File: config.mk
export PLATFORM = asap7
export DESIGN_NAME = stack_seq
export DESIGN_NICKNAME = d
export VERILOG_FILES = /design/src/rtl/stack_seq_pkg.sv /design/src/rtl/stack_addr_gen.sv /design/src/rtl/stack_seq.sv
export SDC_FILE = /design/constraint.sdc
export NUM_CORES = 1
export LEC_CHECK = 0
export BUFFER_PORTS_ARGS = -buffer_cell BUFx2_ASAP7_75t_R
export CORE_ASPECT_RATIO = 0.9
export CORE_MARGIN = 2.5
export CORE_UTILIZATION = 40
export CORNER = WC
export CTS_CLUSTER_SIZE = 25
export DETAILED_ROUTE_END_ITERATION = 16
export HOLD_SLACK_MARGIN = 12.0
export PLACE_DENSITY = 0.7
export SLEW_MARGIN = 10
export SYNTH_ARGS = -nofsm -noshare
export SYNTH_HDL_FRONTEND = slang
export SYNTH_HIERARCHICAL = 1
export SYNTH_MINIMUM_KEEP_SIZE = 0
export SYNTH_SLANG_ARGS = --single-unit
File: constraint.sdc
# times in ps, capacitances in fF
create_clock -name clock -period 933 [get_ports clock]
set_input_delay 93.3 -clock clock [delete_from_list [all_inputs] [get_ports clock]]
set_output_delay 93.3 -clock clock [all_outputs]
set_load 2 [all_outputs]
File: src/rtl/stack_seq_pkg.sv
// Shared encodings for the stack sequencer: request opcodes and FSM states.
package stack_seq_pkg;

   typedef enum logic [1:0] {
      STK_PUSH = 2'b00,
      STK_POP  = 2'b01,
      STK_CALL = 2'b10,
      STK_RET  = 2'b11
   } stk_op_e;

   typedef enum logic [2:0] {
      S_IDLE = 3'd0,
      S_WR_A = 3'd1,
      S_WR_B = 3'd2,
      S_RD_A = 3'd3,
      S_RD_B = 3'd4,
      S_RD_C = 3'd5,
      S_DONE = 3'd6
   } stk_state_e;

endpackage

File: src/rtl/stack_addr_gen.sv
// Combinational stack address / SP arithmetic (modulo 2^DATA_W) with wrap flags.
module stack_addr_gen
   import stack_seq_pkg::*;
#(
   parameter int DATA_W = 8
) (
   input  logic [DATA_W-1:0] wp,
   input  stk_state_e        state,
   input  stk_op_e           op,
   output logic [DATA_W-1:0] ram_addr,
   output logic [DATA_W-1:0] sp_new,
   output logic              stk_ovf,
   output logic              stk_udf
);

   logic [DATA_W:0]   wp_p1;
   logic [DATA_W:0]   wp_p2;
   logic [DATA_W-1:0] wp_m1;
   logic [DATA_W-1:0] wp_m2;

   // The extra MSB of the up-sums is the overflow carry.
   assign wp_p1 = {1'b0, wp} + (DATA_W+1)'(1);
   assign wp_p2 = {1'b0, wp} + (DATA_W+1)'(2);
   assign wp_m1 = wp - DATA_W'(1);
   assign wp_m2 = wp - DATA_W'(2);

   // NOTE: every output gets a default first so no path infers a latch.
   always_comb begin
      ram_addr = '0;
      sp_new   = '0;
      stk_ovf  = 1'b0;
      stk_udf  = 1'b0;
      case (state)
         S_WR_A: ram_addr = wp_p1[DATA_W-1:0];
         S_WR_B: ram_addr = wp_p2[DATA_W-1:0];
         S_RD_A: ram_addr = wp;
         S_RD_B: ram_addr = wp_m1;
         S_DONE: begin
            case (op)
               STK_PUSH: begin
                  sp_new  = wp_p1[DATA_W-1:0];
                  stk_ovf = wp_p1[DATA_W];
               end
               STK_CALL: begin
                  sp_new  = wp_p2[DATA_W-1:0];
                  stk_ovf = wp_p2[DATA_W];
               end
               STK_POP: begin
                  sp_new  = wp_m1;
                  stk_udf = (wp < DATA_W'(1));
               end
               default: begin
                  sp_new  = wp_m2;
                  stk_udf = (wp < DATA_W'(2));
               end
            endcase
         end
         default: ;
      endcase
   end

endmodule

File: src/rtl/stack_seq.sv
// Multi-cycle stack sequencer: PUSH/POP/CALL/RET against internal RAM, returns updated SP.
module stack_seq
   import stack_seq_pkg::*;
#(
   parameter int PC_W   = 16,
   parameter int DATA_W = 8
) (
   input  logic              clock,
   input  logic              reset,
   input  logic              op_valid,
   input  logic [1:0]        op_code,
   output logic              op_ready,
   input  logic [DATA_W-1:0] push_data,
   input  logic [PC_W-1:0]   call_pc,
   input  logic [DATA_W-1:0] sp_in,
   output logic [DATA_W-1:0] sp_new,
   output logic              sp_load,
   output logic [DATA_W-1:0] ram_addr,
   output logic [DATA_W-1:0] ram_wdata,
   output logic              ram_wr,
   output logic              ram_rd,
   input  logic [DATA_W-1:0] ram_rdata,
   output logic [DATA_W-1:0] pop_data,
   output logic [PC_W-1:0]   ret_pc,
   output logic              done,
   output logic              stk_ovf,
   output logic              stk_udf
);

   stk_state_e        state, state_nx;
   stk_op_e           op_r;
   logic [DATA_W-1:0] data_r;
   logic [PC_W-1:0]   pc_r;
   logic [DATA_W-1:0] wp;
   logic              accept;

   assign op_ready = (state == S_IDLE);
   assign accept   = op_valid && op_ready;

   // NOTE: sequential state uses non-blocking assignments so every register samples pre-edge values.
   always_ff @(posedge clock or negedge reset) begin
      if (!reset) begin
         state    <= S_IDLE;
         op_r     <= STK_PUSH;
         data_r   <= '0;
         pc_r     <= '0;
         wp       <= '0;
         pop_data <= '0;
         ret_pc   <= '0;
      end else begin
         state <= state_nx;
         if (accept) begin
            op_r   <= stk_op_e'(op_code);
            data_r <= push_data;
            pc_r   <= call_pc;
            wp     <= sp_in;
         end
         // Read data lags ram_rd by one cycle: RD_B sees byte @wp, RD_C sees the last read.
         if (state == S_RD_B)
            ret_pc[PC_W-1:DATA_W] <= ram_rdata;
         if (state == S_RD_C) begin
            if (op_r == STK_POP)
               pop_data <= ram_rdata;
            else
               ret_pc[DATA_W-1:0] <= ram_rdata;
         end
      end
   end

   always_comb begin
      state_nx = state;
      case (state)
         S_IDLE: begin
            if (op_valid) begin
               if (op_code == STK_PUSH || op_code == STK_CALL)
                  state_nx = S_WR_A;
               else
                  state_nx = S_RD_A;
            end
         end
         S_WR_A:  state_nx = (op_r == STK_CALL) ? S_WR_B : S_DONE;
         S_WR_B:  state_nx = S_DONE;
         S_RD_A:  state_nx = (op_r == STK_RET) ? S_RD_B : S_RD_C;
         S_RD_B:  state_nx = S_RD_C;
         S_RD_C:  state_nx = S_DONE;
         default: state_nx = S_IDLE;
      endcase
   end

   always_comb begin
      ram_wdata = '0;
      if (state == S_WR_A)
         ram_wdata = (op_r == STK_CALL) ? pc_r[DATA_W-1:0] : data_r;
      else if (state == S_WR_B)
         ram_wdata = pc_r[PC_W-1:DATA_W];
   end

   assign ram_wr  = (state == S_WR_A) || (state == S_WR_B);
   assign ram_rd  = (state == S_RD_A) || (state == S_RD_B);
   assign done    = (state == S_DONE);
   assign sp_load = done;

   stack_addr_gen #(.DATA_W(DATA_W)) u_addr_gen (
      .wp       (wp),
      .state    (state),
      .op       (op_r),
      .ram_addr (ram_addr),
      .sp_new   (sp_new),
      .stk_ovf  (stk_ovf),
      .stk_udf  (stk_udf)
   );

endmodule

==> results of run 1 <==
[cell type report]
class                      count  area, µm²  share of cell area (%)
multi-input combinational    287       28.7                    41.7
sequential                    61       23.1                    33.6
timing repair buffer         101       7.38                    10.7
inverter                      61       2.76                    4.00
tie                           61       2.67                    3.88
tap                           84       2.45                    3.56
clock buffer                  15       1.79                    2.60
[cell usage in the layout, fill, tap and decap left out, types with 2 or more instances in the layout]
master / n
AO21x2: 22
BUFx8: 3
XNOR2x1: 2
AND4x1: 5
DFFASRHQNx1: 61
TIEHIx1: 61
INVx2: 2
AO32x1: 12
INVx1: 58
XNOR2x2: 15
AND5x1: 3
NOR2x1: 42
BUFx4: 9
OAI21x1: 5
AOI21x1: 4
AND3x1: 27
OR4x1: 2
AO21x1: 37
OR2x2: 5
BUFx2: 102
AND2x2: 17
OA211x2: 9
OA21x2: 22
OR3x1: 17
NAND2x1: 31
[worst max-delay path: cells and delay by family, from the launching register on]
| kind | cells | cell delay, ps |
|---|---|---|
| buf+inv | 3 | 241 |
| flops | 1 | 133 |
| compound gates | 2 | 94 |
| simple gates | 2 | 91 |
[path summary, 6_finish.rpt]
check	endpoint	slack, ps	depth (start not counted)
max	ram_addr[5]	188	7
max in group asynchronous	wp[7]	712	3
min reg2reg	ret_pc[9]	102	2
min in group asynchronous	ret_pc[0]	36	2
max reg2reg	pop_data[7]	477	4
min	data_r[7]	33	2
[cell usage after synthesis, types with 2 or more instances]
cell type    count
OA21x2          22
NOR2x1          42
AND4x1           5
AND2x2          17
OA211x2          9
BUFx2           20
OR4x1            2
INVx2            2
DFFASRHQNx1     61
NAND2x1         31
AO32x1          12
AOI21x1          4
BUFx4f           2
AND5x1           3
OR2x2            5
OR3x1           17
BUFx3            5
AND3x1          27
BUFx12f          6
AO21x1          37
BUFx6f           8
XNOR2x1          2
OAI21x1          5
AO21x2          22
INVx1           58
XNOR2x2         15
[registers in the layout (all words and copies together), names as in the netlist]
| name | count |
|---|---|
| ret_pc | 16 |
| op_r | 2 |
| wp | 8 |
| pc_r | 16 |
| data_r | 8 |
| state | 3 |
| pop_data | 8 |
[logic make-up (layout without fill, tap and decap cells)]
kind of cell    count (synthesis)  count (layout)
flops                          61              61
buf+inv                       102             177
other cells                     1              61
simple gates                  154             154
xor+xnor                       18              18
compound gates                115             115
[layer usage]
layer,up-vias,routed length [µm]
M5,0,62
M7,-,0
M2,2381,544
M1,1679,-
M6,0,0
M4,51,181
M3,276,626
[stage by stage]
stage	utilization, %	hold slack, ps
after floorplan	-	65.1
after detailed placement	46.2	102
final	47.4	32.9
after global placement	46.2	102
after global routing	47.4	25.6
after CTS	47.4	17.5
[power groups by stage]
stage          clock network, mW  logic, mW  registers (mW)
4_1_cts                   0.0478      0.264           0.131
3_3_place_gp                   0      0.261           0.131
2_1_floorplan                  0      0.236           0.126
6_report                  0.0472      0.262           0.130
3_5_place_dp                   0      0.263           0.132
5_1_grt                   0.0499      0.277           0.133
==> reports/summary.txt, run 1 <==
Ys Warns = 33
Final cell count without fillers = 670
DRT iter0 DRCs = 141
N_diodes = 0
Sw frac = 40.2%
Ratio of cells with drive above 1 in the final layout = 36.7%
Final Max Tran Viols = 0
Critical Path Start Type = flop
Final period utilization = 79.8%
Initial Util = 41.0%
Width of the die = 17.9 µm
RSZ-0062 raised after global routing = false
Slew @ Worst Pin = 219 ps
Via count = 4,387
Ranking of synthesized cells by area = DFFASRHQNx1, NOR2x1, AO21x1, NAND2x1, INVx1
P_sw = 177 µW
GRT overflow = 0
CP Capture Type = primary output
Area growth, synth to finish = 15.8%
Comb power frac = 59.6%
Main combinational cell family by area after synthesis = simple AND/OR/NAND/NOR gates
TritonCTS clock tree = done
I/O Pins = 100
Final setup fails = 0
Cell row count = 42
CP max stage delay = 133 ps
Overall Power = 439 µW
Post-synthesis simple-gate area fraction = 23.5%
H-tree Lvls = 3
Root Driver = BUFx4
Clock slew at reported path FFs = 30 ps
Clock Power Share = 10.7%
Post-CTS Setup Inserts = 0
Core Area = 145 µm²
Fmax = 1340 MHz
Leakage = 663 nW
Min-delay src = push_data[7]
Share of power burned in registers = 29.7%
Clock Path Buffers = 2
Via density = 6.55
Synth top area share = 38.9%
Placed cells = 654
Leading area contributor after synthesis = DFFASRHQNx1
Die height = 16.6 µm
Number of hold buffers added after cts = 0
Max_slew headroom = 31.5%
Number of global-route vias before repair = 4,101
DR pass1 iterations = 3
FF+latch count, synth = 61
Setup Skew = 5.07 ps
First-pass GRT wire length = 2170 µm
M4 usage = 3.62%
Kind of critical path = flop to primary output
Fin worst setup slack = 188 ps
Detailed Route WL = 1410 µm
Reg2reg start = state[1]
Critical path data required time = 840 ps
Final min period = 745 ps
Largest net degree at the start of global routing = 69
Power Density = 6380 nW/µm²
Die area = 296 µm²
Post-Syn Area = 59.5 µm²
CP max stage cell = DFFASRHQNx1
Post-Syn Instances = 451
Fillers = 799
Nets = 627
Crit Path Max Fanout = 17
Num CTS Buffers = 9
Max-cap violations = 0
M3 GRT Util = 10.1%
Placed Area = 67.0 µm²
Design internal power = 262 µW
Design area = 68.8 µm²
Hold crit path type = primary input to flop
Most common flop cell mapped by yosys = DFFASRHQNx1
Worst slack at placement = 290 ps
Total negative slack = 0 ps
Arrival @ worst endpoint = 651 ps
GRT Resource Usage Total = 5.67%
Worst vdd ir = 1470 µV
Drt drc = 0
Hold Fails Final Rpt = 0
Remaining antenna violation count after routing = 0
Dpl hpwl = 1100 µm
Routability cong. = 0.543
Gr busiest metal = M2
IO buf count = 99
Async SR Flop Fraction = 100%
Worst setup path startpoint = state[2]
Xor/xnor share of the synthesized area = 4.90%
Synth unique cells = 38
M2 GRT Util = 12.3%
Post-CTS Resized = 0
Average wire per cell in the routed design = 2.11 µm
Adder-cell share of the synthesized area = 0%
Sequential-to-total area share from yosys stat = 38.9%
Run status = finished, final reports clean
Compound-gate portion of the synthesized area = 19.9%
Syn Area/Cell = 0.132 µm²
Clock Latency Late Sink = 88 ps
Crit path cell chain = INVx1 > INVx1 > AND3x1 > AO32x1 > OR2x2 > AO32x1 > BUFx2
CTS sink cnt = 61
Power figures use the tool's default switching activity.
==> inputs of run 2 (changes only) <==
PLACE_DENSITY = 0.72   (was 0.7)
clock period = 630 ps   (was 933 ps; I/O delays follow)
==> run 2 against run 1 <==
Net effect:
- largest cell class unchanged
- clock skew down 0.67 ps
- combinational power up 53%
- non-clock buffer count up 52
- routed wire length up 1.4%
- clock power up 43%
- cell count up 7.9%
- first-iteration DRC count down 20%
==> reports/summary.txt, run 2 (same netlist as run 1, synthesis figures left out) <==
Run status = finished, final reports clean
GRT Resource Usage Total = 5.73%
Comb power frac = 60.9%
N_diodes = 0
Final setup fails = 0
Max_slew headroom = 32.9%
TritonCTS clock tree = done
Worst vdd ir = 2120 µV
Reg2Reg Setup Slack = 188 ps
Final Max Tran Viols = 0
DRT iter0 DRCs = 113
M3 Routed Length = 668 µm
CP Capture Type = primary output
Sw frac = 40.2%
Via density = 6.44
Slew @ Worst Pin = 215 ps
Top flop regs = pc_r x16, ret_pc x16
H-tree Lvls = 3
Clock Path Buffers = 2
I/O Pins = 100
Final period utilization = 97.1%
Kind of critical path = flop to primary output
IO buf count = 99
Clock slew at reported path FFs = 29 ps
Most common cell after layout, fill and taps aside = BUFx2
Leakage = 715 nW
Via count = 4,655
Initial Util = 41.0%
Max-cap violations = 0
GRT overflow = 0
Clock Latency Late Sink = 87 ps
Final min period = 612 ps
P_sw = 266 µW
Share of power burned in registers = 28.9%
Critical Path Start Type = flop
Width of the die = 17.9 µm
Routability cong. = 0.573
Average wire per cell in the routed design = 1.98 µm
Cell row count = 42
Final core occ = 50.1%
Power Density = 9070 nW/µm²
Detailed Route WL = 1430 µm
Commonest non-fill, non-tap cells in the layout = BUFx2, DFFASRHQNx1, TIEHIx1
Fmax = 1640 MHz
Core Area = 145 µm²
Crit Path Max Fanout = 10
Setup Skew = 4.40 ps
Drt drc = 0
M2 wire length = 525 µm
First-pass GRT wire length = 2230 µm
Design internal power = 394 µW
Die height = 16.6 µm
Dpl hpwl = 1090 µm
Remaining antenna violation count after routing = 0
Largest net degree at the start of global routing = 69
Critical path data required time = 567 ps
Arrival @ worst endpoint = 549 ps
Nets = 679
Total negative slack = 0 ps
Die area = 296 µm²
Area growth, synth to finish = 22.3%
DR pass1 iterations = 3
Num CTS Buffers = 9
Ratio of cells with drive above 1 in the final layout = 43.0%
Clock Power Share = 10.2%
Routed wire length on M4 = 199 µm
Number of global-route vias before repair = 4,242
Root Driver = BUFx4
RSZ-0062 raised after global routing = false
Hold Fails Final Rpt = 0
CTS sink cnt = 61
Hold crit path type = primary input to async pin
==> run 2: cell count changes in the layout (fill, tap and decap cells not counted) <==
cell   change
BUFx3      +1
BUFx2     +53
INVx1      -7
INVx3      +1
BUFx8      -1
INVx2      +6
==> run 2: power groups by stage <==
stage               clock [mW]  sequential [mW]  combinational [mW]
CTS                     0.0690            0.191               0.401
finish                  0.0675            0.191               0.402
floorplan                    0            0.186               0.349
detailed placement           0            0.193               0.395
global route            0.0717            0.193               0.424
global placement             0            0.193               0.392
==> run 2: what timing repair did <==
| item | in CTS | in global routing |
|---|---|---|
| hold endpoints to repair | 77 | 2 |
| pin swaps | 0 | 0 |
| gates cloned | 0 | 0 |
| hold buffers | 42 | 2 |
| setup buffers | 1 | 2 |
| resized for setup | 2 | 7 |
| endpoints found under the setup margin | 3 | 5 |
==> run 2: worst max-delay path, cell delays in order, from the launching register on <==
cell,delay [ps]
DFFASRHQNx1,112
INVx3,41
AND5x1,85
AND3x1,47
XNOR2x2,54
AO32x1,47
AO21x2,39
BUFx2,35
==> run 2: cell type report <==
class,instances,area (µm²)
multi-input combinational,287,28.7
sequential,61,23.1
tap,84,2.45
clock buffer,16,1.76
tie,61,2.67
fill,782,72.4
inverter,61,2.87
timing repair buffer,153,11.2
==> run 2: worst paths after layout <==
kind | end | cells after the start | start
setup / recovery | ram_addr[7] | 7 | wp[3]
hold / removal | ret_pc[2] | 2 | reset
setup reg to reg | wp[5] | 5 | state[1]
hold reg to reg | ret_pc[13] | 2 | ret_pc[13]
max in group asynchronous | data_r[6] | 3 | reset
min in group clock | pc_r[15] | 3 | call_pc[15]
==> run 2: routing by layer <==
metal,up-vias,part of all wire (%),track usage (%)
M2,2468,37,12.6
M7,-,0,0
M3,355,47,11.0
M4,49,14,3.04
M6,0,0,0
M1,1783,-,-
M5,0,2.9,1.26
==> run 2: per-stage QoR <==
stage | instance area (µm²) | power [mW] | hold WS, ps | setup WS [ps] | instances
after floorplan | 62.1 | 0.535 | 34.8 | 150 | 511
after CTS | 72.3 | 0.661 | 12.1 | 2.89 | 719
after global placement | 67.4 | 0.585 | 98.6 | 95.1 | 660
after detailed placement | 67.4 | 0.588 | 99.3 | 86.0 | 660
final | 72.7 | 0.660 | 19.9 | 18.4 | 723
after global routing | 72.7 | 0.689 | 18.7 | 4.46 | 723
==> inputs of run 3 (changes only) <==
GPL_ROUTABILITY_DRIVEN = 1   (was not set)
PLACE_DENSITY = not set   (was 0.72)
clock period = 760 ps   (was 630 ps; I/O delays follow)
==> run 3 against run 2 <==
Net effect:
- critical path depth did not move
- total power is 18% lower
- setup slack better by 55 ps
- register-to-register slack improved by 120 ps
==> reports/summary.txt, run 3 (same netlist as run 1, synthesis figures left out) <==
Run status = finished, final reports clean
GRT Resource Usage Total = 5.76%
Core Area = 145 µm²
Setup Skew = 4.88 ps
H-tree Lvls = 3
Kind of critical path = flop to primary output
Number of cells on the worst hold path = 2
I/O Pins = 100
Dpl hpwl = 1090 µm
Most common cell after layout, fill and taps aside = BUFx2
Post-CTS Resized = 0
Die area = 296 µm²
M3 Routed Length = 606 µm
Width of the die = 17.9 µm
Routed wire length on M4 = 157 µm
Cell row count = 42
Via count = 4,374
Fmax = 1460 MHz
Via density = 6.32
Num CTS Buffers = 9
Root Driver = BUFx4
Initial Util = 41.0%
M2 wire length = 588 µm
N_diodes = 0
Max-cap violations = 0
Ratio of cells with drive above 1 in the final layout = 39.0%
Detailed Route WL = 1420 µm
Crit Path Max Fanout = 15
Final min period = 687 ps
Clock Latency Late Sink = 89 ps
R2R Path End = pop_data[3]
Number of hold buffers added after cts = 7
Clock slew at reported path FFs = 31 ps
Top flop regs = pc_r x16, ret_pc x16
Leakage = 685 nW
Average wire per cell in the routed design = 2.06 µm
Final Max Tran Viols = 0
Commonest non-fill, non-tap cells in the layout = BUFx2, DFFASRHQNx1, TIEHIx1
CP Capture Type = primary output
Critical path data required time = 684 ps
Power Density = 7710 nW/µm²
TritonCTS clock tree = done
Final period utilization = 90.4%
Max_slew headroom = 32.1%
Die height = 16.6 µm
Total negative slack = 0 ps
CTS sink cnt = 61
Hold Fails Final Rpt = 0
Reg2reg start = state[1]
GRT overflow = 0
Worst reg-to-reg path cell count = 4
Worst vdd ir = 1740 µV
Worst Hold Endpoint = pc_r[1]
Critical Path Start Type = flop
Final setup fails = 0
IO buf count = 99
DRT iter0 DRCs = 89
DR pass1 iterations = 4
Routability cong. = 0.557
Largest net degree at the start of global routing = 69
Drt drc = 0
Clock Path Buffers = 2
Post-CTS Setup Inserts = 0
RSZ-0062 raised after global routing = false
Slew @ Worst Pin = 217 ps
Area growth, synth to finish = 18.5%
First-pass GRT wire length = 2220 µm
Nets = 648
Remaining antenna violation count after routing = 0
Hold crit path type = primary input to flop
Reg2Reg Setup Slack = 305 ps
Min-delay src = call_pc[1]
Number of global-route vias before repair = 4,078
Overall Power = 543 µW
Arrival @ worst endpoint = 611 ps
run 3: cell types whose count changed in the layout (fill, tap and decap cells not counted):
| cell | change |
|---|---|
| BUFx3 | -1 |
| BUFx10 | +1 |
| INVx3 | +1 |
| BUFx2 | -33 |
| INVx1 | +7 |
| INVx2 | -6 |
run 3: per-layer routing:
| metal | vias to the layer above | global-route usage (%) | part of all wire (%) |
|---|---|---|---|
| M1 | 1721 | - | - |
| M2 | 2339 | 12.9 | 41 |
| M7 | - | 0 | 0 |
| M3 | 257 | 10.2 | 43 |
| M4 | 57 | 3.29 | 11 |
| M6 | 0 | 0 | 0 |
| M5 | 0 | 1.98 | 5.0 |
run 3: cell type report:
class | instances | area [µm²]
Clock buffer | 14 | 1.75
Clock inverter | 2 | 0.146
Fill cell | 821 | 74.6
Inverter | 61 | 2.76
Multi-Input combinational cell | 287 | 28.7
Sequential cell | 61 | 23.1
Tap cell | 84 | 2.45
Tie cell | 61 | 2.67
Timing Repair Buffer | 122 | 8.91
run 3: how the worst max path moves through the flow:
stage | from | endpoint | slack, ps | depth (start not counted)
2_1_floorplan | state[2] | ram_addr[5] | 267 | 9
3_3_place_gp | wp[2] | ram_addr[7] | 175 | 7
3_5_place_dp | wp[2] | ram_addr[7] | 170 | 7
4_1_cts | wp[2] | ram_addr[7] | 67 | 7
5_1_grt | wp[2] | ram_addr[7] | 46 | 7
6_report | wp[2] | ram_addr[7] | 73 | 7
run 3: worst max-delay path, stage by stage (launching register included):
cell,delay [ps]
DFFASRHQNx1,101
INVx1,97
AND5x1,103
AND3x1,48
XNOR2x2,54
AO32x1,46
AO21x2,39
BUFx2,33
run 3: metrics by stage:
stage,setup WS (ps),hold slack [ps],cells,cell area [µm²],util [%]
after global routing,45.5,12.1,692,70.5,48.6
after CTS,66.7,12.3,679,69.5,47.9
after detailed placement,170,103,656,67.1,46.3
final,73.0,18.9,692,70.5,48.6
after global placement,175,102,656,67.1,46.3
after floorplan,267,47.8,511,62.1,-
run 3: power breakdown:
part / switching [mW] / internal [mW]
combinational: 0.165 / 0.159
clock: 0.0261 / 0.0339
sequential: 0.0281 / 0.131
total: 0.219 / 0.324
